### src/rtl/ctrl_pkg.sv
// Shared control-bundle types and instruction-field constants for the pipelined
// decoder: instrType/opcode codes, the EX control bundle and its reset value.
package ctrl_pkg;

  localparam logic [2:0] T_U = 3'b001;
  localparam logic [2:0] T_J = 3'b010;
  localparam logic [2:0] T_B = 3'b011;
  localparam logic [2:0] T_I = 3'b100;
  localparam logic [2:0] T_S = 3'b101;
  localparam logic [2:0] T_R = 3'b110;

  localparam logic [6:0] OP_AUIPC  = 7'b0010111;
  localparam logic [6:0] OP_JALR   = 7'b1100111;
  localparam logic [6:0] OP_LOAD   = 7'b0000011;
  localparam logic [6:0] OP_OPIMM  = 7'b0010011;
  localparam logic [6:0] OP_OP     = 7'b0110011;
  localparam logic [6:0] OP_SYSTEM = 7'b1110011;
  localparam logic [6:0] OP_FENCE  = 7'b0001111;

  typedef struct packed {
    logic       we_reg;
    logic       pc_control;
    logic [1:0] wd_select;
    logic       alu_bsel;
    logic       alu_asel;
    logic       memory_en;
    logic [1:0] store_size;
    logic       jump;
    logic       branch;
    logic       mul;
  } ctrl_t;

  typedef enum logic [1:0] {
    RUN      = 2'd0,
    MEM_WAIT = 2'd1,
    MUL_WAIT = 2'd2
  } state_t;

  localparam ctrl_t CTRL_RST = '{
    we_reg:     1'b0,
    pc_control: 1'b0,
    wd_select:  2'b00,
    alu_bsel:   1'b0,
    alu_asel:   1'b1,
    memory_en:  1'b0,
    store_size: 2'b11,
    jump:       1'b0,
    branch:     1'b0,
    mul:        1'b0
  };

  function automatic logic [1:0] store_size_of(input logic [2:0] funct3);
    case (funct3)
      3'b000:  store_size_of = 2'b00;
      3'b001:  store_size_of = 2'b01;
      3'b010:  store_size_of = 2'b10;
      default: store_size_of = 2'b11;
    endcase
  endfunction

endpackage

### src/rtl/ctrl_decode.sv
// Combinational decode of the decode-stage instruction fields into the control
// bundle plus the source-register usage flags needed for hazard detection.
module ctrl_decode
  import ctrl_pkg::*;
#(
  parameter int ENABLE_M = 0
) (
  input  logic [6:0] op,
  input  logic [2:0] funct3,
  input  logic [2:0] instrType,
  input  logic       funct7_0,
  output ctrl_t      ctrl_o,
  output logic       uses_rs1_o,
  output logic       uses_rs2_o
);

  always_comb begin
    ctrl_o = CTRL_RST;
    unique case (instrType)
      T_U: begin
        ctrl_o.we_reg    = 1'b1;
        ctrl_o.wd_select = 2'b11;
        if (op == OP_AUIPC) begin
          ctrl_o.alu_asel  = 1'b0;
          ctrl_o.wd_select = 2'b00;
        end
      end
      T_J: begin
        ctrl_o.we_reg     = 1'b1;
        ctrl_o.pc_control = 1'b1;
        ctrl_o.wd_select  = 2'b10;
        ctrl_o.alu_asel   = 1'b0;
        ctrl_o.jump       = 1'b1;
      end
      T_B: begin
        ctrl_o.branch     = 1'b1;
        ctrl_o.pc_control = 1'b1;
        ctrl_o.wd_select  = 2'b10;
        ctrl_o.alu_asel   = 1'b0;
      end
      T_I: begin
        if (op == OP_JALR) begin
          ctrl_o.we_reg     = 1'b1;
          ctrl_o.pc_control = 1'b1;
          ctrl_o.wd_select  = 2'b10;
          ctrl_o.jump       = 1'b1;
        end else if (op == OP_LOAD) begin
          ctrl_o.we_reg    = 1'b1;
          ctrl_o.wd_select = 2'b01;
          ctrl_o.memory_en = 1'b1;
        end else if (op == OP_OPIMM) begin
          ctrl_o.we_reg = 1'b1;
        end
      end
      T_S: begin
        ctrl_o.memory_en  = 1'b1;
        ctrl_o.wd_select  = 2'b00;
        ctrl_o.store_size = store_size_of(funct3);
      end
      T_R: begin
        ctrl_o.alu_bsel = 1'b1;
        ctrl_o.we_reg   = !((op == OP_SYSTEM) || (op == OP_FENCE));
        ctrl_o.mul      = (ENABLE_M != 0) && (op == OP_OP) && funct7_0;
      end
      default: ;
    endcase
  end

  // U and J have no rs1 field; only B/S/R read rs2.
  assign uses_rs1_o = (instrType != T_U) && (instrType != T_J);
  assign uses_rs2_o = (instrType == T_B) || (instrType == T_S) || (instrType == T_R);

endmodule

### src/rtl/pipe_controller.sv
// Decode-to-EX pipeline control: registers the decoded bundle into EX, inserts
// load-use bubbles, flushes on redirect and holds during memory/multiply waits.
module pipe_controller
  import ctrl_pkg::*;
#(
  parameter int REGW     = 5,
  parameter int ENABLE_M = 0,
  parameter int MUL_LAT  = 3
) (
  input  logic            CLK,
  input  logic            RST_N,
  input  logic            instr_valid,
  input  logic [6:0]      op,
  input  logic [2:0]      funct3,
  input  logic [2:0]      instrType,
  input  logic            funct7_0,
  input  logic [REGW-1:0] rs1,
  input  logic [REGW-1:0] rs2,
  input  logic [REGW-1:0] rd,
  input  logic            mem_ready,
  input  logic            redirect,
  output logic            stall_fetch,
  output logic            ex_valid,
  output logic            ex_we_reg,
  output logic            ex_pcControl,
  output logic            ex_memory_en,
  output logic            ex_aluBsel,
  output logic            ex_aluAsel,
  output logic            ex_jump,
  output logic            ex_branch,
  output logic            ex_mul,
  output logic [1:0]      ex_wdSelect,
  output logic [1:0]      ex_store_size,
  output logic [REGW-1:0] ex_rd
);

  localparam int CNT_W = (MUL_LAT > 1) ? $clog2(MUL_LAT) : 1;

  ctrl_t             dec_ctrl;
  logic              uses_rs1;
  logic              uses_rs2;

  state_t            state_q, state_d;
  logic [CNT_W-1:0]  cnt_q, cnt_d;
  logic              ex_valid_q, ex_valid_d;
  ctrl_t             ex_ctrl_q, ex_ctrl_d;
  logic [REGW-1:0]   ex_rd_q, ex_rd_d;

  logic              hold;
  logic              hazard;

  ctrl_decode #(.ENABLE_M(ENABLE_M)) u_decode (
    .op         (op),
    .funct3     (funct3),
    .instrType  (instrType),
    .funct7_0   (funct7_0),
    .ctrl_o     (dec_ctrl),
    .uses_rs1_o (uses_rs1),
    .uses_rs2_o (uses_rs2)
  );

  always_comb begin
    hold   = ((state_q == MEM_WAIT) && !mem_ready) ||
             ((state_q == MUL_WAIT) && (cnt_q != '0));
    hazard = ex_valid_q && (ex_ctrl_q.wd_select == 2'b01) && (ex_rd_q != '0) &&
             instr_valid &&
             (((ex_rd_q == rs1) && uses_rs1) || ((ex_rd_q == rs2) && uses_rs2));
    // A redirect kills the decode instruction, so there is nothing to stall for.
    stall_fetch = hold || (!redirect && hazard);
  end

  always_comb begin
    state_d    = state_q;
    cnt_d      = cnt_q;
    ex_valid_d = ex_valid_q;
    ex_ctrl_d  = ex_ctrl_q;
    ex_rd_d    = ex_rd_q;
    if (!hold) begin
      ex_ctrl_d  = dec_ctrl;
      ex_rd_d    = rd;
      ex_valid_d = instr_valid && !redirect && !hazard;
      if (ex_valid_d && dec_ctrl.memory_en) begin
        state_d = MEM_WAIT;
        cnt_d   = '0;
      end else if (ex_valid_d && dec_ctrl.mul && (MUL_LAT > 1)) begin
        state_d = MUL_WAIT;
        cnt_d   = CNT_W'(MUL_LAT - 1);
      end else begin
        state_d = RUN;
        cnt_d   = '0;
      end
    end else if (state_q == MUL_WAIT) begin
      cnt_d = cnt_q - 1'b1;
    end
  end

  always_ff @(posedge CLK) begin
    if (!RST_N) begin
      state_q    <= RUN;
      cnt_q      <= '0;
      ex_valid_q <= 1'b0;
      ex_ctrl_q  <= CTRL_RST;
      ex_rd_q    <= '0;
    end else begin
      state_q    <= state_d;
      cnt_q      <= cnt_d;
      ex_valid_q <= ex_valid_d;
      ex_ctrl_q  <= ex_ctrl_d;
      ex_rd_q    <= ex_rd_d;
    end
  end

  assign ex_valid      = ex_valid_q;
  assign ex_we_reg     = ex_ctrl_q.we_reg;
  assign ex_pcControl  = ex_ctrl_q.pc_control;
  assign ex_memory_en  = ex_ctrl_q.memory_en;
  assign ex_aluBsel    = ex_ctrl_q.alu_bsel;
  assign ex_aluAsel    = ex_ctrl_q.alu_asel;
  assign ex_jump       = ex_ctrl_q.jump;
  assign ex_branch     = ex_ctrl_q.branch;
  assign ex_mul        = ex_ctrl_q.mul;
  assign ex_wdSelect   = ex_ctrl_q.wd_select;
  assign ex_store_size = ex_ctrl_q.store_size;
  assign ex_rd         = ex_rd_q;

endmodule

### config.mk
export PLATFORM = ihp-sg13g2
export DESIGN_NAME = pipe_controller
export DESIGN_NICKNAME = d
export VERILOG_FILES = /design/src/rtl/ctrl_pkg.sv /design/src/rtl/ctrl_decode.sv /design/src/rtl/pipe_controller.sv
export SDC_FILE = /design/constraint.sdc
export NUM_CORES = 1
export LEC_CHECK = 0
export ABC_AREA = 1
export BUFFER_PORTS_ARGS = -buffer_cell sg13g2_buf_2
export CAP_MARGIN = 20
export CORE_ASPECT_RATIO = 0.9
export CORE_MARGIN = 22
export CORE_UTILIZATION = 37
export CTS_BUF_LIST = sg13g2_buf_16
export DETAILED_ROUTE_END_ITERATION = 10
export GPL_TIMING_DRIVEN = 0
export PLACE_DENSITY = 0.66
export SYNTH_ARGS = -nofsm -noshare
export SYNTH_HDL_FRONTEND = slang
export SYNTH_HIERARCHICAL = 1
export SYNTH_SLANG_ARGS = --single-unit
### constraint.sdc
create_clock -name CLK -period 1.6 [get_ports CLK]
set_clock_uncertainty 0.1 [all_clocks]
set_input_delay 0.32 -clock CLK [delete_from_list [all_inputs] [get_ports CLK]]
set_output_delay 0.32 -clock CLK [all_outputs]
set_load 0.01 [all_outputs]
### ihp-sg13g2_excerpts/config.mk
# Some lines of ihp-sg13g2/config.mk
# A value set with ?= is a default, which the design's own settings replace.
export DONT_USE_CELLS += \
sg13g2_lgcp_1 \
sg13g2_sighold \
sg13g2_slgcp_1 \
sg13g2_dfrbp_2
export CORE_MARGIN ?= 17.5
export PLACE_DENSITY ?= 0.65
export MIN_ROUTING_LAYER    ?= Metal2
export MAX_ROUTING_LAYER    ?= Metal5
### ihp-sg13g2_excerpts/tech.lef
# Some lines of ihp-sg13g2/lef/sg13g2_tech.lef
LAYER Metal1
  TYPE ROUTING ;
  DIRECTION HORIZONTAL ;
  PITCH 0.42 ;
  WIDTH 0.16 ;
END Metal1
LAYER Metal2
  TYPE ROUTING ;
  DIRECTION VERTICAL ;
  PITCH 0.48 ;
  WIDTH 0.20 ;
END Metal2
LAYER Metal3
  TYPE ROUTING ;
  DIRECTION HORIZONTAL ;
  PITCH 0.42 ;
  WIDTH 0.20 ;
END Metal3
LAYER Metal4
  TYPE ROUTING ;
  DIRECTION VERTICAL ;
  PITCH 0.48 ;
  WIDTH 0.20 ;
END Metal4
LAYER Metal5
  TYPE ROUTING ;
  DIRECTION HORIZONTAL ;
  PITCH 0.42 ;
  WIDTH 0.20 ;
END Metal5
# Some lines of ihp-sg13g2/lef/sg13g2_stdcell.lef
SITE CoreSite
  CLASS CORE ;
  SIZE 0.48 BY 3.78 ;
END CoreSite
### ihp-sg13g2_excerpts/setRC.tcl
# Some lines of ihp-sg13g2/setRC.tcl
# kohm/um and pF/um, for estimates until the routed wires are extracted.
set_layer_rc -layer Metal2 -resistance 2.53519E-03 -capacitance 1.69121E-04
set_layer_rc -layer Metal3 -resistance 1.54329E-03 -capacitance 1.82832E-04
set_layer_rc -layer Metal4 -resistance 6.31424E-04 -capacitance 1.66454E-04
set_layer_rc -layer Metal5 -resistance 6.84051E-04 -capacitance 8.57431E-05
set_wire_rc -signal -resistance 2.07259E-03 -capacitance 1.73072E-04
set_wire_rc -clock -resistance 2.48603E-03 -capacitance 1.44812E-04
### ihp-sg13g2_excerpts/cells.lib
/* Excerpt of the cell library that the flow read, with its values unchanged. It holds, for a
   selection of cell families, the type with the most instances after synthesis (run 1). It also
   covers part of the worst setup path after layout (run 1). Delay tables are given for some arcs of
   that path. Everything else is left out. */
/* ihp-sg13g2/lib/sg13g2_stdcell_typ_1p20V_25C.lib */
library (sg13g2_stdcell_typ_1p20V_25C) {
  delay_model : table_lookup;
  capacitive_load_unit (1,pf);
  leakage_power_unit : "1pW";
  time_unit : "1ns";
  voltage_unit : "1V";
  nom_temperature : 25;
  nom_voltage : 1.2;
  operating_conditions (sg13g2_stdcell_typ_1p20V_25C) {
    process : 1;
    temperature : 25;
    voltage : 1.2;
  }
  lu_table_template (TIMING_DELAY_7x7ds1) {
    variable_1 : input_net_transition;
    variable_2 : total_output_net_capacitance;
  }
  cell (sg13g2_buf_2) {
    area : 9.072;
    pin (X) {
      direction : "output";
      function : "A";
      max_capacitance : 0.6;
      timing () {
        related_pin : "A";
        timing_sense : positive_unate;
        timing_type : combinational;
        cell_rise (TIMING_DELAY_7x7ds1) {
          index_1 ("0.0186, 0.0966, 0.174, 0.3294, 0.6408, 1.263, 2.5074");
          index_2 ("0.001, 0.0468, 0.078, 0.1296, 0.216, 0.36, 0.6");
          values ( \
            "0.0560683, 0.126202, 0.169967, 0.241918, 0.362315, 0.562233, 0.895548", \
            "0.0935084, 0.164723, 0.20844, 0.280341, 0.400506, 0.601202, 0.934418", \
            "0.117733, 0.190429, 0.234213, 0.306203, 0.42641, 0.626761, 0.960431", \
            "0.152792, 0.229717, 0.272788, 0.344359, 0.46425, 0.664215, 0.997503", \
            "0.200937, 0.287749, 0.330368, 0.401223, 0.520785, 0.719891, 1.05289", \
            "0.26609, 0.368462, 0.411913, 0.48229, 0.601108, 0.800279, 1.13212", \
            "0.354724, 0.48041, 0.528316, 0.600564, 0.719995, 0.917843, 1.24889" \
          );
        }
      }
    }
    pin (A) {
      direction : "input";
      capacitance : 0.00261926;
    }
  }
  cell (sg13g2_dfrbpq_1) {
    area : 48.9888;
    cell_leakage_power : 510.516;
    pin (Q) {
      direction : "output";
      function : "IQ";
      max_capacitance : 0.3;
    }
    pin (CLK) {
      direction : "input";
      capacitance : 0.00276968;
    }
    pin (D) {
      direction : "input";
      capacitance : 0.00141962;
    }
    pin (RESET_B) {
      direction : "input";
      capacitance : 0.00508666;
    }
    ff (IQ,IQN) {
      clear : "RESET_B'";
      clocked_on : "CLK";
      next_state : "D";
    }
  }
  cell (sg13g2_inv_1) {
    area : 5.4432;
    cell_leakage_power : 63.0032;
    pin (Y) {
      direction : "output";
      function : "!(A)";
      max_capacitance : 0.3;
    }
    pin (A) {
      direction : "input";
      capacitance : 0.00286745;
    }
  }
  cell (sg13g2_inv_2) {
    area : 7.2576;
    pin (Y) {
      direction : "output";
      function : "!(A)";
      max_capacitance : 0.6;
      timing () {
        related_pin : "A";
        timing_sense : negative_unate;
        timing_type : combinational;
        cell_fall (TIMING_DELAY_7x7ds1) {
          index_1 ("0.0186, 0.0966, 0.174, 0.3294, 0.6408, 1.263, 2.5074");
          index_2 ("0.001, 0.0468, 0.078, 0.1296, 0.216, 0.36, 0.6");
          values ( \
            "0.0173028, 0.0716669, 0.106156, 0.163123, 0.258475, 0.417396, 0.68226", \
            "0.0342181, 0.117249, 0.15504, 0.213225, 0.308645, 0.46743, 0.732307", \
            "0.0429622, 0.15119, 0.195612, 0.259395, 0.357625, 0.516723, 0.781222", \
            "0.0539328, 0.201876, 0.259013, 0.336465, 0.4471, 0.613105, 0.878538", \
            "0.0687964, 0.27678, 0.354385, 0.456963, 0.594909, 0.787725, 1.07158", \
            "0.0883517, 0.380479, 0.491683, 0.632519, 0.819937, 1.06572, 1.40555", \
            "0.113438, 0.515765, 0.676644, 0.88139, 1.14059, 1.48104, 1.92428" \
          );
        }
      }
    }
    pin (A) {
      direction : "input";
      capacitance : 0.00567488;
    }
  }
  cell (sg13g2_nand2_1) {
    area : 7.2576;
    cell_leakage_power : 81.2456;
    pin (Y) {
      direction : "output";
      function : "!(A*B)";
      max_capacitance : 0.3;
    }
    pin (A) {
      direction : "input";
      capacitance : 0.00288593;
    }
    pin (B) {
      direction : "input";
      capacitance : 0.00297812;
    }
  }
  cell (sg13g2_nand3_1) {
    area : 9.072;
    pin (Y) {
      direction : "output";
      function : "!(A*B*C)";
      max_capacitance : 0.3;
      timing () {
        related_pin : "A";
        timing_sense : negative_unate;
        timing_type : combinational;
        cell_fall (TIMING_DELAY_7x7ds1) {
          index_1 ("0.0186, 0.0966, 0.174, 0.3294, 0.6408, 1.263, 2.5074");
          index_2 ("0.001, 0.0234, 0.039, 0.0648, 0.108, 0.18, 0.3");
          values ( \
            "0.0439296, 0.180243, 0.273306, 0.426913, 0.684112, 1.11264, 1.82685", \
            "0.0694206, 0.217081, 0.310674, 0.464647, 0.722055, 1.15111, 1.86538", \
            "0.0856332, 0.252329, 0.347774, 0.502035, 0.759518, 1.18809, 1.90242", \
            "0.108146, 0.311207, 0.416124, 0.575859, 0.834069, 1.2623, 1.97746", \
            "0.140848, 0.401689, 0.527262, 0.708536, 0.98259, 1.41476, 2.12781", \
            "0.187646, 0.531913, 0.692326, 0.915855, 1.23504, 1.70455, 2.43509", \
            "0.254861, 0.712685, 0.926169, 1.21319, 1.61689, 2.17871, 2.99382" \
          );
        }
      }
    }
    pin (A) {
      direction : "input";
      capacitance : 0.00287977;
    }
    pin (B) {
      direction : "input";
      capacitance : 0.00300949;
    }
    pin (C) {
      direction : "input";
      capacitance : 0.00297917;
    }
  }
  cell (sg13g2_o21ai_1) {
    area : 9.072;
    cell_leakage_power : 126.64;
    pin (Y) {
      direction : "output";
      function : "!((A1+A2)*B1)";
      max_capacitance : 0.3;
    }
    pin (A1) {
      direction : "input";
      capacitance : 0.00337155;
    }
    pin (A2) {
      direction : "input";
      capacitance : 0.0033406;
    }
    pin (B1) {
      direction : "input";
      capacitance : 0.00320963;
    }
  }
}
# ---- Word-level counts from Yosys, hierarchy flattened
# Cells that the tools add are included.
dict set report totals {
  out_inout_bits 19
  wordCells 85
  input_bits 34
  reg_bits 21
}
dict set report classes {
  mux 21
  n_reduce_logical 29
  n_eq_ne 21
  addsub 1
}
# operator n
set op_table {}
lappend op_table {{equality test 7 x 5 -> 1 bit (second input constant)} 2}
lappend op_table {{equality test 7 bit (second input constant)} 2}
lappend op_table {{logical AND 1 bit} 13}
lappend op_table {{case mux 2 bit (3 select lines)} 2}
lappend op_table {{2-to-1 mux 1 bit} 11}
lappend op_table {{equality test 5 bit} 2}
lappend op_table {{equality test 3 x 2 -> 1 bit (second input constant)} 3}
lappend op_table {{equality test 3 bit (second input constant)} 3}
lappend op_table {{case mux 1 bit (2 select lines)} 4}
lappend op_table {{equality test 7 x 2 -> 1 bit (second input constant)} 1}
lappend op_table {{equality test 7 x 4 -> 1 bit (second input constant)} 1}
lappend op_table {{equality test 3 x 1 -> 1 bit (second input constant)} 2}
lappend op_table {{logical OR 1 bit} 6}
lappend op_table {{2-to-1 mux 2 bit} 3}
lappend op_table {{nonzero test 5 bit} 1}
lappend op_table {{equality test 2 x 1 -> 1 bit (second input constant)} 2}
lappend op_table {{zero test 1 bit} 4}
lappend op_table {{OR reduction 2 bit} 2}
lappend op_table {{zero test 3 bit} 1}
lappend op_table {{!= test 3 x 1 -> 1 bit (second input constant)} 1}
lappend op_table {{!= test 3 x 2 -> 1 bit (second input constant)} 1}
lappend op_table {{case mux 1 bit (3 select lines)} 1}
lappend op_table {{equality test 2 bit (second input constant)} 1}
lappend op_table {{AND reduction 2 bit} 1}
lappend op_table {{2 further kinds} 2}

# ---- Longest topological paths before layout
# Gate-level depths: netlist (run 1).
dict set report logic_depth {
  word_depth 10
  depth_mapped 11
  mapped_depth_nobuf 11
}

# ---- Modules after synthesis
# Netlist (run 1), hierarchy kept.
# module area_per_inst_um2 instances cells_per_inst
set by_module_without_submodules {}
lappend by_module_without_submodules {pipe_controller 2151.9 1 143}
lappend by_module_without_submodules {ctrl_decode 450.0 1 53}

# ---- Worst setup path after synthesis (run 1)
# Ideal clock, no wire load.
dict set report synth_path {
  kind {input -> output}
  start {in instrType[0]}
  end {out stall_fetch}
  cell_stages 10
  arrival_time_ns 1.066
  slack_ns 0.114
  t_required_ns 1.180
  path_cell_list {inv_2 > nor3_1 > inv_1 > nand3b_1 > nand2_1 > nor2_1 > nand3_1 > nand2_1 > nand2_1 > o21ai_1}
}
dict set report synth_between {
  elab_chain_len 8
  elab_cells_between_ends 14
  classes_between {eq/ne (5); reduce/logical (9)}
}
# item line
set synth_lines {}
lappend synth_lines {{from (decl)} pipe_controller.sv:15} ;# input logic [2:0] instrType,
lappend synth_lines {{equality test 3 x 2 -> 1 bit or equality test 3 bit (tied branches)} ctrl_decode.sv:71} ;# assign uses_rs2_o = (instrType == T_B) || (instrType == T_S) || (instrType == T_R);
lappend synth_lines {{logical OR 1 bit} ctrl_decode.sv:71}
lappend synth_lines {{logical OR 1 bit *} ctrl_decode.sv:71}
lappend synth_lines {{via uses_rs2} pipe_controller.sv:41} ;# logic uses_rs2;
lappend synth_lines {{logical AND 1 bit *} pipe_controller.sv:67} ;# (((ex_rd_q == rs1) && uses_rs1) || ((ex_rd_q == rs2) && uses_rs2));
lappend synth_lines {{logical OR 1 bit *} pipe_controller.sv:67}
lappend synth_lines {{logical AND 1 bit *} pipe_controller.sv:66} ;# instr_valid &&
lappend synth_lines {{logical AND 1 bit *} pipe_controller.sv:69} ;# stall_fetch = hold || (!redirect && hazard);
lappend synth_lines {{logical OR 1 bit *} pipe_controller.sv:69}
lappend synth_lines {{to (decl)} pipe_controller.sv:22} ;# output logic stall_fetch,
# The timed path passes the listed nets; every way through them passes the cells marked *.

# ---- Worst setup path after layout (run 1)
# Same ends and word-level chain as after synthesis.

# ---- Use of the excerpt's cells after synthesis (run 1)
# cell n total_area_um2
set synth_cell_usage {}
lappend synth_cell_usage {inv_1 30 163.3}
lappend synth_cell_usage {o21ai_1 25 226.8}
lappend synth_cell_usage {nand2_1 25 181.4}
lappend synth_cell_usage {dfrbpq_1 22 1077.8}
lappend synth_cell_usage {nand3_1 11 99.8}
lappend synth_cell_usage {inv_2 3 21.8}
lappend synth_cell_usage {buf_2 2 18.1}
lappend synth_cell_usage {{other types (19)} 78 812.9}
lappend synth_cell_usage {{all cells} 196 2601.8}

# ---- Cell delays on the worst setup path of the routed design (run 1)
# Loads are pin plus wire capacitance. Wire resistance can move a delay away from a plain table lookup.
dict set report layout_path_start {
  kind {input -> output}
  input_arrival_ns 0.3200
}
# cell pins edge_in_out input_wire_delay_ns input_slew_ns fanout output_load_pF arc_delay_ns t_out_ns
set layout_path_arcs {}
lappend layout_path_arcs {buf_16 A->X rise->rise 0.0005 0.0010 3 0.0348 0.0540 0.3745}
lappend layout_path_arcs {inv_8 A->Y rise->fall 0.0005 0.0215 4 0.0160 0.0211 0.3962}
lappend layout_path_arcs {nor3_2 B->Y fall->rise 0.0001 0.0129 2 0.0116 0.1100 0.5062}
lappend layout_path_arcs {buf_1 A->X rise->rise 0.0002 0.1042 1 0.0074 0.1038 0.6103}
lappend layout_path_arcs {inv_2 A->Y rise->fall 0.0001 0.0414 2 0.0069 0.0303 0.6407}
lappend layout_path_arcs {nand3b_1 B->Y fall->rise 0.0000 0.0201 1 0.0083 0.0506 0.6913}
lappend layout_path_arcs {nand2_1 B->Y rise->fall 0.0001 0.0712 1 0.0070 0.0786 0.7701}
lappend layout_path_arcs {nor2_2 A->Y fall->rise 0.0000 0.0544 1 0.0038 0.0587 0.8288}
lappend layout_path_arcs {nand3_1 A->Y rise->fall 0.0000 0.0391 1 0.0070 0.0882 0.9171}
lappend layout_path_arcs {nand2_2 A->Y fall->rise 0.0000 0.0826 1 0.0116 0.0556 0.9728}
lappend layout_path_arcs {nand2_2 A->Y rise->fall 0.0002 0.0467 2 0.0105 0.0576 1.0305}
lappend layout_path_arcs {o21ai_1 A2->Y fall->rise 0.0002 0.0518 1 0.0047 0.0978 1.1284}
lappend layout_path_arcs {buf_2 A->X rise->rise 0.0000 0.0852 1 0.0131 0.1067 1.2352}
dict set report layout_capture {
  arrival_time_ns 1.2354
  t_required_ns 1.1800
  slack_ns -0.0554
}

==> run_results.csv, run 1 <==
group,metric,value,unit
global_routing,gr-total-overflow,0,
hold_path,hold_depth,2,
worst_setup_path,r2r_slack,0.25,ns
floorplanning,dieArea,16400,um^2
layout,largest_reg_flops,5,
synth,synth_top_cell_area_share,0.414,
worst_setup_path,cp_top_family,"simple AND/OR/NAND/NOR gates",
hold_path,min_from,"ex_we_reg",
hold_path,hold_path_class,"reg -> reg",
clock_tree,cts_sinks,22,
timing,rsz0062_at_grt,"yes",
pwr,total_power,1.58,mW
layout,antenna_cells,0,
layout,nNetsFinal,353,
worst_setup_path,path_buf_inv,5,
worst_setup_path,crit_arrival,1.24,ns
worst_setup_path,reg2reg_depth,10,
clock_tree,hold_buffers,0,
global_routing,grt_pass1_wl,10100,um
synth,syn_area_per_cell,13.3,um^2
pwr,ir_drop,0.00788,V
layout,area.growth.synth_to_final,50.8,%
worst_setup_path,path_common_cell,"nand2_2",
routing,drt_pre_antenna_iters,4,
synth,synth_warnings,4,
synth,synth_comb_area_leader,"simple AND/OR/NAND/NOR gates",
global_routing,grt_pass1_vias,1590,
status,violations,"negative setup slack",
routing,routed_wl,6360,um
layout,final_cell_mix,"buf_2 (51), buf_1 (45), inv_1 (30), o21ai_1 (25), nand2_1 (23)",
global_routing,grt_start_max_net_pins,9,
timing,period_needed,1.66,ns
synth,yosysTopAreaCell,"dfrbpq_1",
floorplanning,start_util,0.392,
timing,hold_violations,0,
timing,setup_tns,-0.0554,ns
worst_setup_path,cp_cell_sequence,"buf_16, inv_8, nor3_2, buf_1, inv_2, nand3b_1, nand2_1, nor2_2, nand3_1, nand2_2, nand2_2, o21ai_1, buf_2",
timing,setup_violations,1,
pwr,power_density,402,nW/um^2
timing,worst_pin_slew,0.218,ns
clock_tree,clk_latency,0.13,ns
floorplanning,core.rowCount,20,
routing,dr_wl_metal4,164,um
layout,drive_gt1_frac,0.273,
worst_setup_path,crit_required,1.18,ns
worst_setup_path,cp_slowest_cell,"nor3_2",
floorplanning,boundaryPins,53,
place,hpwl,4720,um
timing,slew_violations,0,
routing,vias,1518,
place,place_congestion,0.548,
hold_path,hold_end,"ex_we_reg",
pwr,p_leak,194,nW
timing,fmax,604,MHz
routing,drc,0,
routing,wl_metal2,3350,um
global_routing,antenna_found_initial,0,
worst_setup_path,r2r-end,"ex_pcControl",
synth,ys_seq_area_frac,0.414,
synth,synth-simple-area-share,0.259,
synth,synth-compound-area-share,0.164,
floorplanning,core,6640,um^2
timing,drv_fanout,0,
floorplanning,fp.dieH,124,um
status,status,"finished, violations left",
worst_setup_path,cp_max_fo,4,
clock_tree,clk_pin_slew,0.02,ns
clock_tree,cts.path.max_buffers,2,
place,portBuffers,50,
clock_tree,cts_max_level,2,
floorplanning,taps,0,
synth,syn_area,2600,um^2
routing,vias_per_cell,4.76,
synth,ys_ff_latch,22,
synth,synth_xor_area_frac,0.0335,
worst_setup_path,end_kind,"primary output",
routing,drt_iter0_drc,72,
clock_tree,cts_tree,"built",
global_routing,grt_usage,0.0556,
worst_setup_path,reg2reg_from,"state_q[0]",
synth,synth.distinct_cells,26,
worst_setup_path,critPathLaunchType,"primary input",
timing,relSlewSlack,0.913,
routing,ant_nets,0,
synth,synth.mux.area_fraction,0,
flow_run,maxCapViolations,0,
routing,wire_per_inst,19.9,um
timing,period_share,1.03,
clock_tree,cts_inserted_buffers,5,
floorplanning,die_x,132,um
routing,metal3_wirelength,2850,um
worst_setup_path,worstSetupPathType,"in -> out",
synth,synth_cells,196,
timing,whs,0.183,ns
timing,setup_ws,-0.0554,ns
clock_tree,clock-root-buffer,"buf_16",
layout,layout_commonest_cell,"buf_2",
synth,yosys-top-cells-area,"dfrbpq_1 (41%), o21ai_1 (8.7%), a21oi_1 (7.7%)",
worst_setup_path,max_stage_delay,0.11,ns
==> Yosys cell counts <==
| library cell | n |
|---|---|
| a21oi_1 | 22 |
| buf_1 | 3 |
| buf_16 | 1 |
| buf_2 | 2 |
| buf_8 | 1 |
| dfrbpq_1 | 22 |
| inv_1 | 30 |
| inv_2 | 3 |
| inv_4 | 1 |
| inv_8 | 1 |
| nand2_1 | 25 |
| nand2_2 | 6 |
| nand2b_1 | 3 |
| nand3_1 | 11 |
| nand3b_1 | 3 |
| nand4_1 | 1 |
| nor2_1 | 16 |
| nor2_2 | 2 |
| nor2b_1 | 4 |
| nor3_1 | 3 |
| nor3_2 | 3 |
| o21ai_1 | 25 |
| tiehi | 1 |
| tielo | 1 |
| xnor2_1 | 1 |
| xor2_1 | 5 |
==> power by group <==
group | switching (mW) | internal, mW | total [mW]
Sequential | 0.0100 | 0.761 | 0.771
Clock | 0.173 | 0.458 | 0.631
Combinational | 0.0873 | 0.0863 | 0.174
==> area by class of cell <==
cell class                 instances  area, um^2
sequential                        22        1080
clock inverter                     2        10.9
timing repair buffer              95         878
clock buffer                       5         227
buffer                             7         109
tie                               23         167
multi-input combinational        130        1220
inverter                          35         240
fill                             392        2720
==> metal layers <==
layer	part of all wire	GRT usage
Metal2	0.53	0.137
Metal3	0.45	0.0897
Metal4	0.026	0.00169
Metal5	0	0
==> worst reg2reg max path: stages (launching register included) <==
cell,delay (ns)
dfrbpq_1,0.18
inv_1,0.04
nor3_2,0.11
inv_2,0.06
nand2_2,0.05
buf_8,0.07
buf_4,0.12
buf_2,0.11
buf_1,0.19
o21ai_1,0.12
a21oi_1,0.07
==> repair_timing <==
item,4_1_cts,5_1_grt
endpoints found under the setup margin,1,7
pin swaps,10,11
gates resized for setup,12,12
setup buffers,42,10
endpoints found under the hold margin,0,0
==> worst max-delay path by stage <==
stage,from,to,slack [ns],cells after the start
global placement,instrType[0],stall_fetch,-0.23,12
CTS,instrType[1],stall_fetch,0.0004,11
global route,instrType[0],stall_fetch,-0.19,13
floorplan,instrType[0],stall_fetch,0.11,10
finish,instrType[0],stall_fetch,-0.06,13
detailed placement,mem_ready,stall_fetch,-0.24,11
==> per-stage QoR <==
step | cell area (um^2) | instances | util | worst slack [ns]
floorplan | 2750 | 217 | - | 0.114
global placement | 3210 | 267 | 0.483 | -0.232
detailed placement | 3240 | 272 | 0.489 | -0.243
CTS | 3840 | 321 | 0.578 | 0.000418
global route | 3920 | 319 | 0.591 | -0.189
finish | 3920 | 319 | 0.591 | -0.0554
==> cells by family after synthesis <==
group | Yosys count
AND/OR/NAND/NOR | 77
buffers and inverters | 42
XOR/XNOR | 6
other | 2
AO/OA/AOI/OAI | 47
flip-flops | 22
(Power assumes the default switching activity.)
==> run 2, diff against run 1 <==
--- a/config.mk
+++ b/config.mk
@@ -10,11 +10,11 @@
 export CAP_MARGIN = 20
 export CORE_ASPECT_RATIO = 0.9
 export CORE_MARGIN = 22
-export CORE_UTILIZATION = 37
+export CORE_UTILIZATION = 50
 export CTS_BUF_LIST = sg13g2_buf_16
 export DETAILED_ROUTE_END_ITERATION = 10
 export GPL_TIMING_DRIVEN = 0
-export PLACE_DENSITY = 0.66
+export PLACE_DENSITY = 0.84
 export SYNTH_ARGS = -nofsm -noshare
 export SYNTH_HDL_FRONTEND = slang
 export SYNTH_HIERARCHICAL = 1
==> run_results.csv, run 2 (synthesis gave the netlist of run 1 again) <==
group,metric,value,unit
status,status,"finished, violations left",
status,violations,"negative setup slack",
clock_tree,cts_tree,"built",
clock_tree,cts_max_level,2,
timing,period_share,1.00,
timing,hold_violations,0,
worst_setup_path,worstSetupPathType,"in -> out",
clock_tree,cts_inserted_buffers,5,
global_routing,antenna_found_initial,0,
worst_setup_path,reg2reg_from,"state_q[1]",
worst_setup_path,cp_cell_sequence,"buf_16, inv_8, nand2_2, nor2_2, nand3b_1, nand2_1, nor2_1, nand3_1, nand2_2, nand2_2, o21ai_1, buf_2",
hold_path,min_from,"ex_branch",
routing,wire_per_inst,22.0,um
timing,relSlewSlack,0.927,
routing,drt_iter0_drc,92,
worst_setup_path,reg2reg_depth,9,
clock_tree,cts.path.max_buffers,2,
layout,layout_commonest_cell,"buf_2",
timing,setup_ws,-0.00784,ns
hold_path,hold_depth,2,
place,place_congestion,0.536,
global_routing,gr-total-overflow,0,
pwr,total_power,1.58,mW
floorplanning,boundaryPins,53,
clock_tree,hold_buffers,0,
pwr,power_density,410,nW/um^2
floorplanning,dieArea,13500,um^2
worst_setup_path,crit_required,1.18,ns
clock_tree,cts_sinks,22,
routing,drc,0,
layout,antenna_cells,0,
worst_setup_path,cp_slowest_cell,"nand3b_1",
timing,setup_tns,-0.00784,ns
worst_setup_path,max_stage_delay,0.11,ns
timing,slew_violations,0,
pwr,p_sw,0.277,mW
layout,area.growth.synth_to_final,48.0,%
worst_setup_path,critPathLaunchType,"primary input",
worst_setup_path,cp-startpoint,"instrType[2]",
timing,drv_fanout,0,
hold_path,hold_path_class,"reg -> reg",
floorplanning,die_x,120,um
pwr,p_seq_frac,0.489,
place,hpwl,4760,um
worst_setup_path,end_kind,"primary output",
layout,final_cell_mix,"buf_2 (52), buf_1 (35), inv_1 (29), o21ai_1 (25), nand2_1 (23)",
place,portBuffers,50,
clock_tree,clk_pin_slew,0.02,ns
place,post_dp_cell_area,3240,um^2
pwr,combPwrFrac,0.109,
timing,period_needed,1.61,ns
clock_tree,clk_latency,0.13,ns
pwr,p_int,1.30,mW
global_routing,grt_usage,0.0715,
pwr,clockPowerShare,0.402,
layout,nNetsFinal,344,
layout,drive_gt1_frac,0.294,
global_routing,grt_pass1_vias,1600,
worst_setup_path,cp_max_fo,3,
global_routing,grt_pass1_wl,10400,um
worst_setup_path,crit_arrival,1.19,ns
worst_setup_path,path_common_cell,"nand2_2",
floorplanning,core.rowCount,17,
timing,fmax,622,MHz
floorplanning,fp.dieH,112,um
floorplanning,core,4870,um^2
pwr,netSwitchingFraction,0.176,
clock_tree,clock-root-buffer,"buf_16",
timing,rsz0062_at_grt,"yes",
pwr,ir_drop,0.00280,V
routing,ant_nets,0,
routing,vias,1625,
routing,routed_wl,6830,um
routing,drt_pre_antenna_iters,4,
layout,nFillCells,208,
global_routing,grt_start_max_net_pins,9,
routing,vias_per_cell,5.24,
timing,worst_pin_slew,0.183,ns
floorplanning,taps,0,
flow_run,maxCapViolations,0,
layout,largest_reg_flops,5,
layout,fin_area,3850,um^2
floorplanning,start_util,0.534,
pwr,p_leak,95.1,nW
timing,setup_violations,1,
-- run 2: changes by cell type in the layout (fill, tap and decap cells not counted) --
cell / previous run / this run
buf_1: 45 / 35
a21oi_2: 0 / 2
buf_8: 2 / 3
buf_16: 8 / 7
inv_2: 3 / 4
a21oi_1: 22 / 20
buf_2: 51 / 52
inv_1: 30 / 29
-- run 2: cell type report --
type                       count  area [um^2]  share of cell area
inverter                      35          241              0.0626
sequential                    22         1080               0.280
timing repair buffer          86          793               0.206
clock buffer                   5          227              0.0589
buffer                         7          109              0.0283
clock inverter                 2         10.9             0.00283
tie                           23          167              0.0433
multi-input combinational    130         1230               0.318
-- run 2: worst paths after layout --
path | to | slack (ns)
worst min-delay path | ex_branch | 0.18
worst min register to register | ex_branch | 0.18
worst max-delay path | stall_fetch | -0.008
worst max register to register | ex_wdSelect[1] | 0.23
-- run 2: layer usage --
layer	GRT usage	vias to the layer above	part of all wire	wire length, um
Metal1	-	849	-	-
Metal2	0.190	728	0.54	3660
Metal3	0.106	48	0.42	2840
Metal4	0.00179	0	0.048	327
Metal5	0	-	0	0
-- run 2: power by group through the flow --
stage,Clock (mW),Combinational [mW],Sequential (mW)
after floorplan,0,0.0718,0.779
after global placement,0,0.134,0.776
after detailed placement,0,0.139,0.776
after CTS,0.640,0.159,0.772
after global routing,0.660,0.190,0.774
final,0.634,0.172,0.772
-- run 2: repair_timing --
| item | CTS | global route |
|---|---|---|
| setup buffers | 37 | 4 |
| cloned | 0 | 0 |
| pin swaps | 10 | 15 |
| endpoints found under the setup margin | 1 | 8 |
| gates resized for setup | 13 | 14 |
-- run 2: critical path: cells and delay by family --
family	cells	cell delay, ns
buffers and inverters	3	0.18
AND/OR/NAND/NOR	8	0.59
AO/OA/AOI/OAI	1	0.09
-- run 2: per-stage QoR --
stage | worst slack (ns) | cells | util | hold WS (ns)
3_5_place_dp | -0.235 | 272 | 0.666 | 0.180
2_1_floorplan | 0.114 | 217 | - | 0.191
4_1_cts | 0.00794 | 316 | 0.781 | 0.187
6_report | -0.00784 | 310 | 0.790 | 0.184
5_1_grt | -0.0941 | 310 | 0.790 | 0.206
3_3_place_gp | -0.215 | 267 | 0.658 | 0.176
==> run 3, diff against run 2 <==
--- a/config.mk
+++ b/config.mk
@@ -6,15 +6,16 @@
 export NUM_CORES = 1
 export LEC_CHECK = 0
 export ABC_AREA = 1
-export BUFFER_PORTS_ARGS = -buffer_cell sg13g2_buf_2
 export CAP_MARGIN = 20
 export CORE_ASPECT_RATIO = 0.9
 export CORE_MARGIN = 22
 export CORE_UTILIZATION = 50
 export CTS_BUF_LIST = sg13g2_buf_16
 export DETAILED_ROUTE_END_ITERATION = 10
+export DONT_BUFFER_PORTS = 1
 export GPL_TIMING_DRIVEN = 0
-export PLACE_DENSITY = 0.84
+export PLACE_DENSITY = 0.72
+export REMOVE_ABC_BUFFERS = 1
 export SYNTH_ARGS = -nofsm -noshare
 export SYNTH_HDL_FRONTEND = slang
 export SYNTH_HIERARCHICAL = 1
==> run_results.csv, run 3 (synthesis gave the netlist of run 1 again) <==
group,metric,value,unit
status,status,"finished clean",
flow_run,maxCapViolations,0,
routing,wire_per_inst,23.2,um
layout,drive_gt1_frac,0.122,
worst_setup_path,cp_max_fo,4,
layout,antenna_cells,0,
timing,period_needed,1.50,ns
layout,area.growth.synth_to_final,15.3,%
worst_setup_path,crit_required,1.18,ns
pwr,combPwrFrac,0.057,
timing,hold_violations,0,
floorplanning,dieArea,13500,um^2
clock_tree,cts_max_level,2,
pwr,clockPowerShare,0.422,
floorplanning,fp.dieH,112,um
pwr,total_power,1.50,mW
clock_tree,cts_sinks,22,
global_routing,grt_pass1_vias,1293,
timing,relSlewSlack,0.918,
timing,period_share,0.937,
place,placed_cells,215,
floorplanning,core,4870,um^2
timing,slew_violations,0,
routing,drc,0,
clock_tree,cts_tree,"built",
timing,setup_tns,0,ns
clock_tree,cts_inserted_buffers,5,
layout,largest_reg_flops,5,
global_routing,grt_usage,0.0580,
floorplanning,core.rowCount,17,
clock_tree,clock-root-buffer,"buf_16",
clock_tree,clk_latency,0.13,ns
place,portBuffers,0,
timing,setup_violations,0,
timing,worst_pin_slew,0.205,ns
floorplanning,start_util,0.534,
global_routing,antenna_found_initial,0,
floorplanning,boundaryPins,53,
pwr,ir_drop,0.00245,V
global_routing,grt_start_max_net_pins,17,
global_routing,gr-total-overflow,0,
routing,vias_per_cell,5.49,
routing,routed_wl,5300,um
routing,vias,1258,
clock_tree,cts.path.max_buffers,2,
pwr,power_density,498,nW/um^2
pwr,p_int,1.25,mW
pwr,p_leak,130,nW
pwr,netSwitchingFraction,0.162,
global_routing,grt_pass1_wl,8430,um
place,post_dp_cell_area,2680,um^2
pwr,p_sw,0.242,mW
clock_tree,clk_pin_slew,0.02,ns
place,place_congestion,0.572,
floorplanning,die_x,120,um
worst_setup_path,worstSetupPathType,"in -> out",
timing,fmax,667,MHz
layout,layout_commonest_cell,"inv_1",
layout,final_cell_mix,"inv_1 (31), o21ai_1 (25), nand2_1 (23)",
floorplanning,taps,0,
timing,drv_fanout,0,
worst_setup_path,critPathLaunchType,"primary input",
clock_tree,hold_buffers,0,
routing,ant_nets,0,
layout,final_cells,229,
worst_setup_path,end_kind,"primary output",
pwr,p_seq_frac,0.521,
worst_setup_path,crit_arrival,1.08,ns
layout,fin_area,3000,um^2
hold_path,hold_path_class,"in -> reg",
routing,drt_pre_antenna_iters,4,
routing,drt_iter0_drc,69,
layout,nNetsFinal,263,
place,hpwl,4450,um
## run 3: path summary, 6_finish.rpt
path / slack, ns / from / cells past startpoint / to
max: 0.10 / instrType[0] / 9 / stall_fetch
min: 0.17 / RST_N / 2 / ex_aluBsel
max reg2reg: 0.13 / cnt_q[0] / 10 / state_q[0]
min reg2reg: 0.22 / ex_branch / 2 / ex_branch
## run 3: final cells by class
class | count | area, um^2
multi-input cells | 130 | 1210
clock buffers | 5 | 227
inverters | 35 | 216
repair buffers | 12 | 94.3
clock inverters | 2 | 10.9
fillers | 274 | 1870
flip-flops and latches | 22 | 1080
tie cells | 23 | 167
## run 3: power by group through the flow
stage               sequential (mW)  clock [mW]  combinational [mW]
floorplan                     0.779           0              0.0661
global placement              0.784           0              0.0752
detailed placement            0.785           0              0.0790
CTS                           0.780       0.641              0.0804
global route                  0.782       0.659              0.0975
finish                        0.779       0.632              0.0851
## run 3: per-layer routing
metal	wire length, um	track usage
Metal5	0	0
Metal2	2850	0.149
Metal3	2400	0.0906
Metal4	51	0
## run 3: metrics by stage
step,utilization,setup WS (ns),hold WS [ns]
final,0.616,0.101,0.174
after global routing,0.616,-0.0354,0.179
after CTS,0.603,0.00269,0.171
after detailed placement,0.550,-0.191,0.218
after global placement,0.543,-0.143,0.216
after floorplan,-,0.114,0.189
## run 3: repair_timing
action                     CTS  global route
gates resized for setup      2             6
pin swaps                    2            10
setup endpoints to repair    1             5
setup buffers                1             6
## run 3: worst max-delay path: stages
cell and delay, ns:
inv_2 0.05, nand3_1 0.14, nand3b_1 0.09, nand2_1 0.07, nor2_2 0.06, nand3_1 0.09
nand2_2 0.05, nand2_2 0.06, o21ai_1 0.16
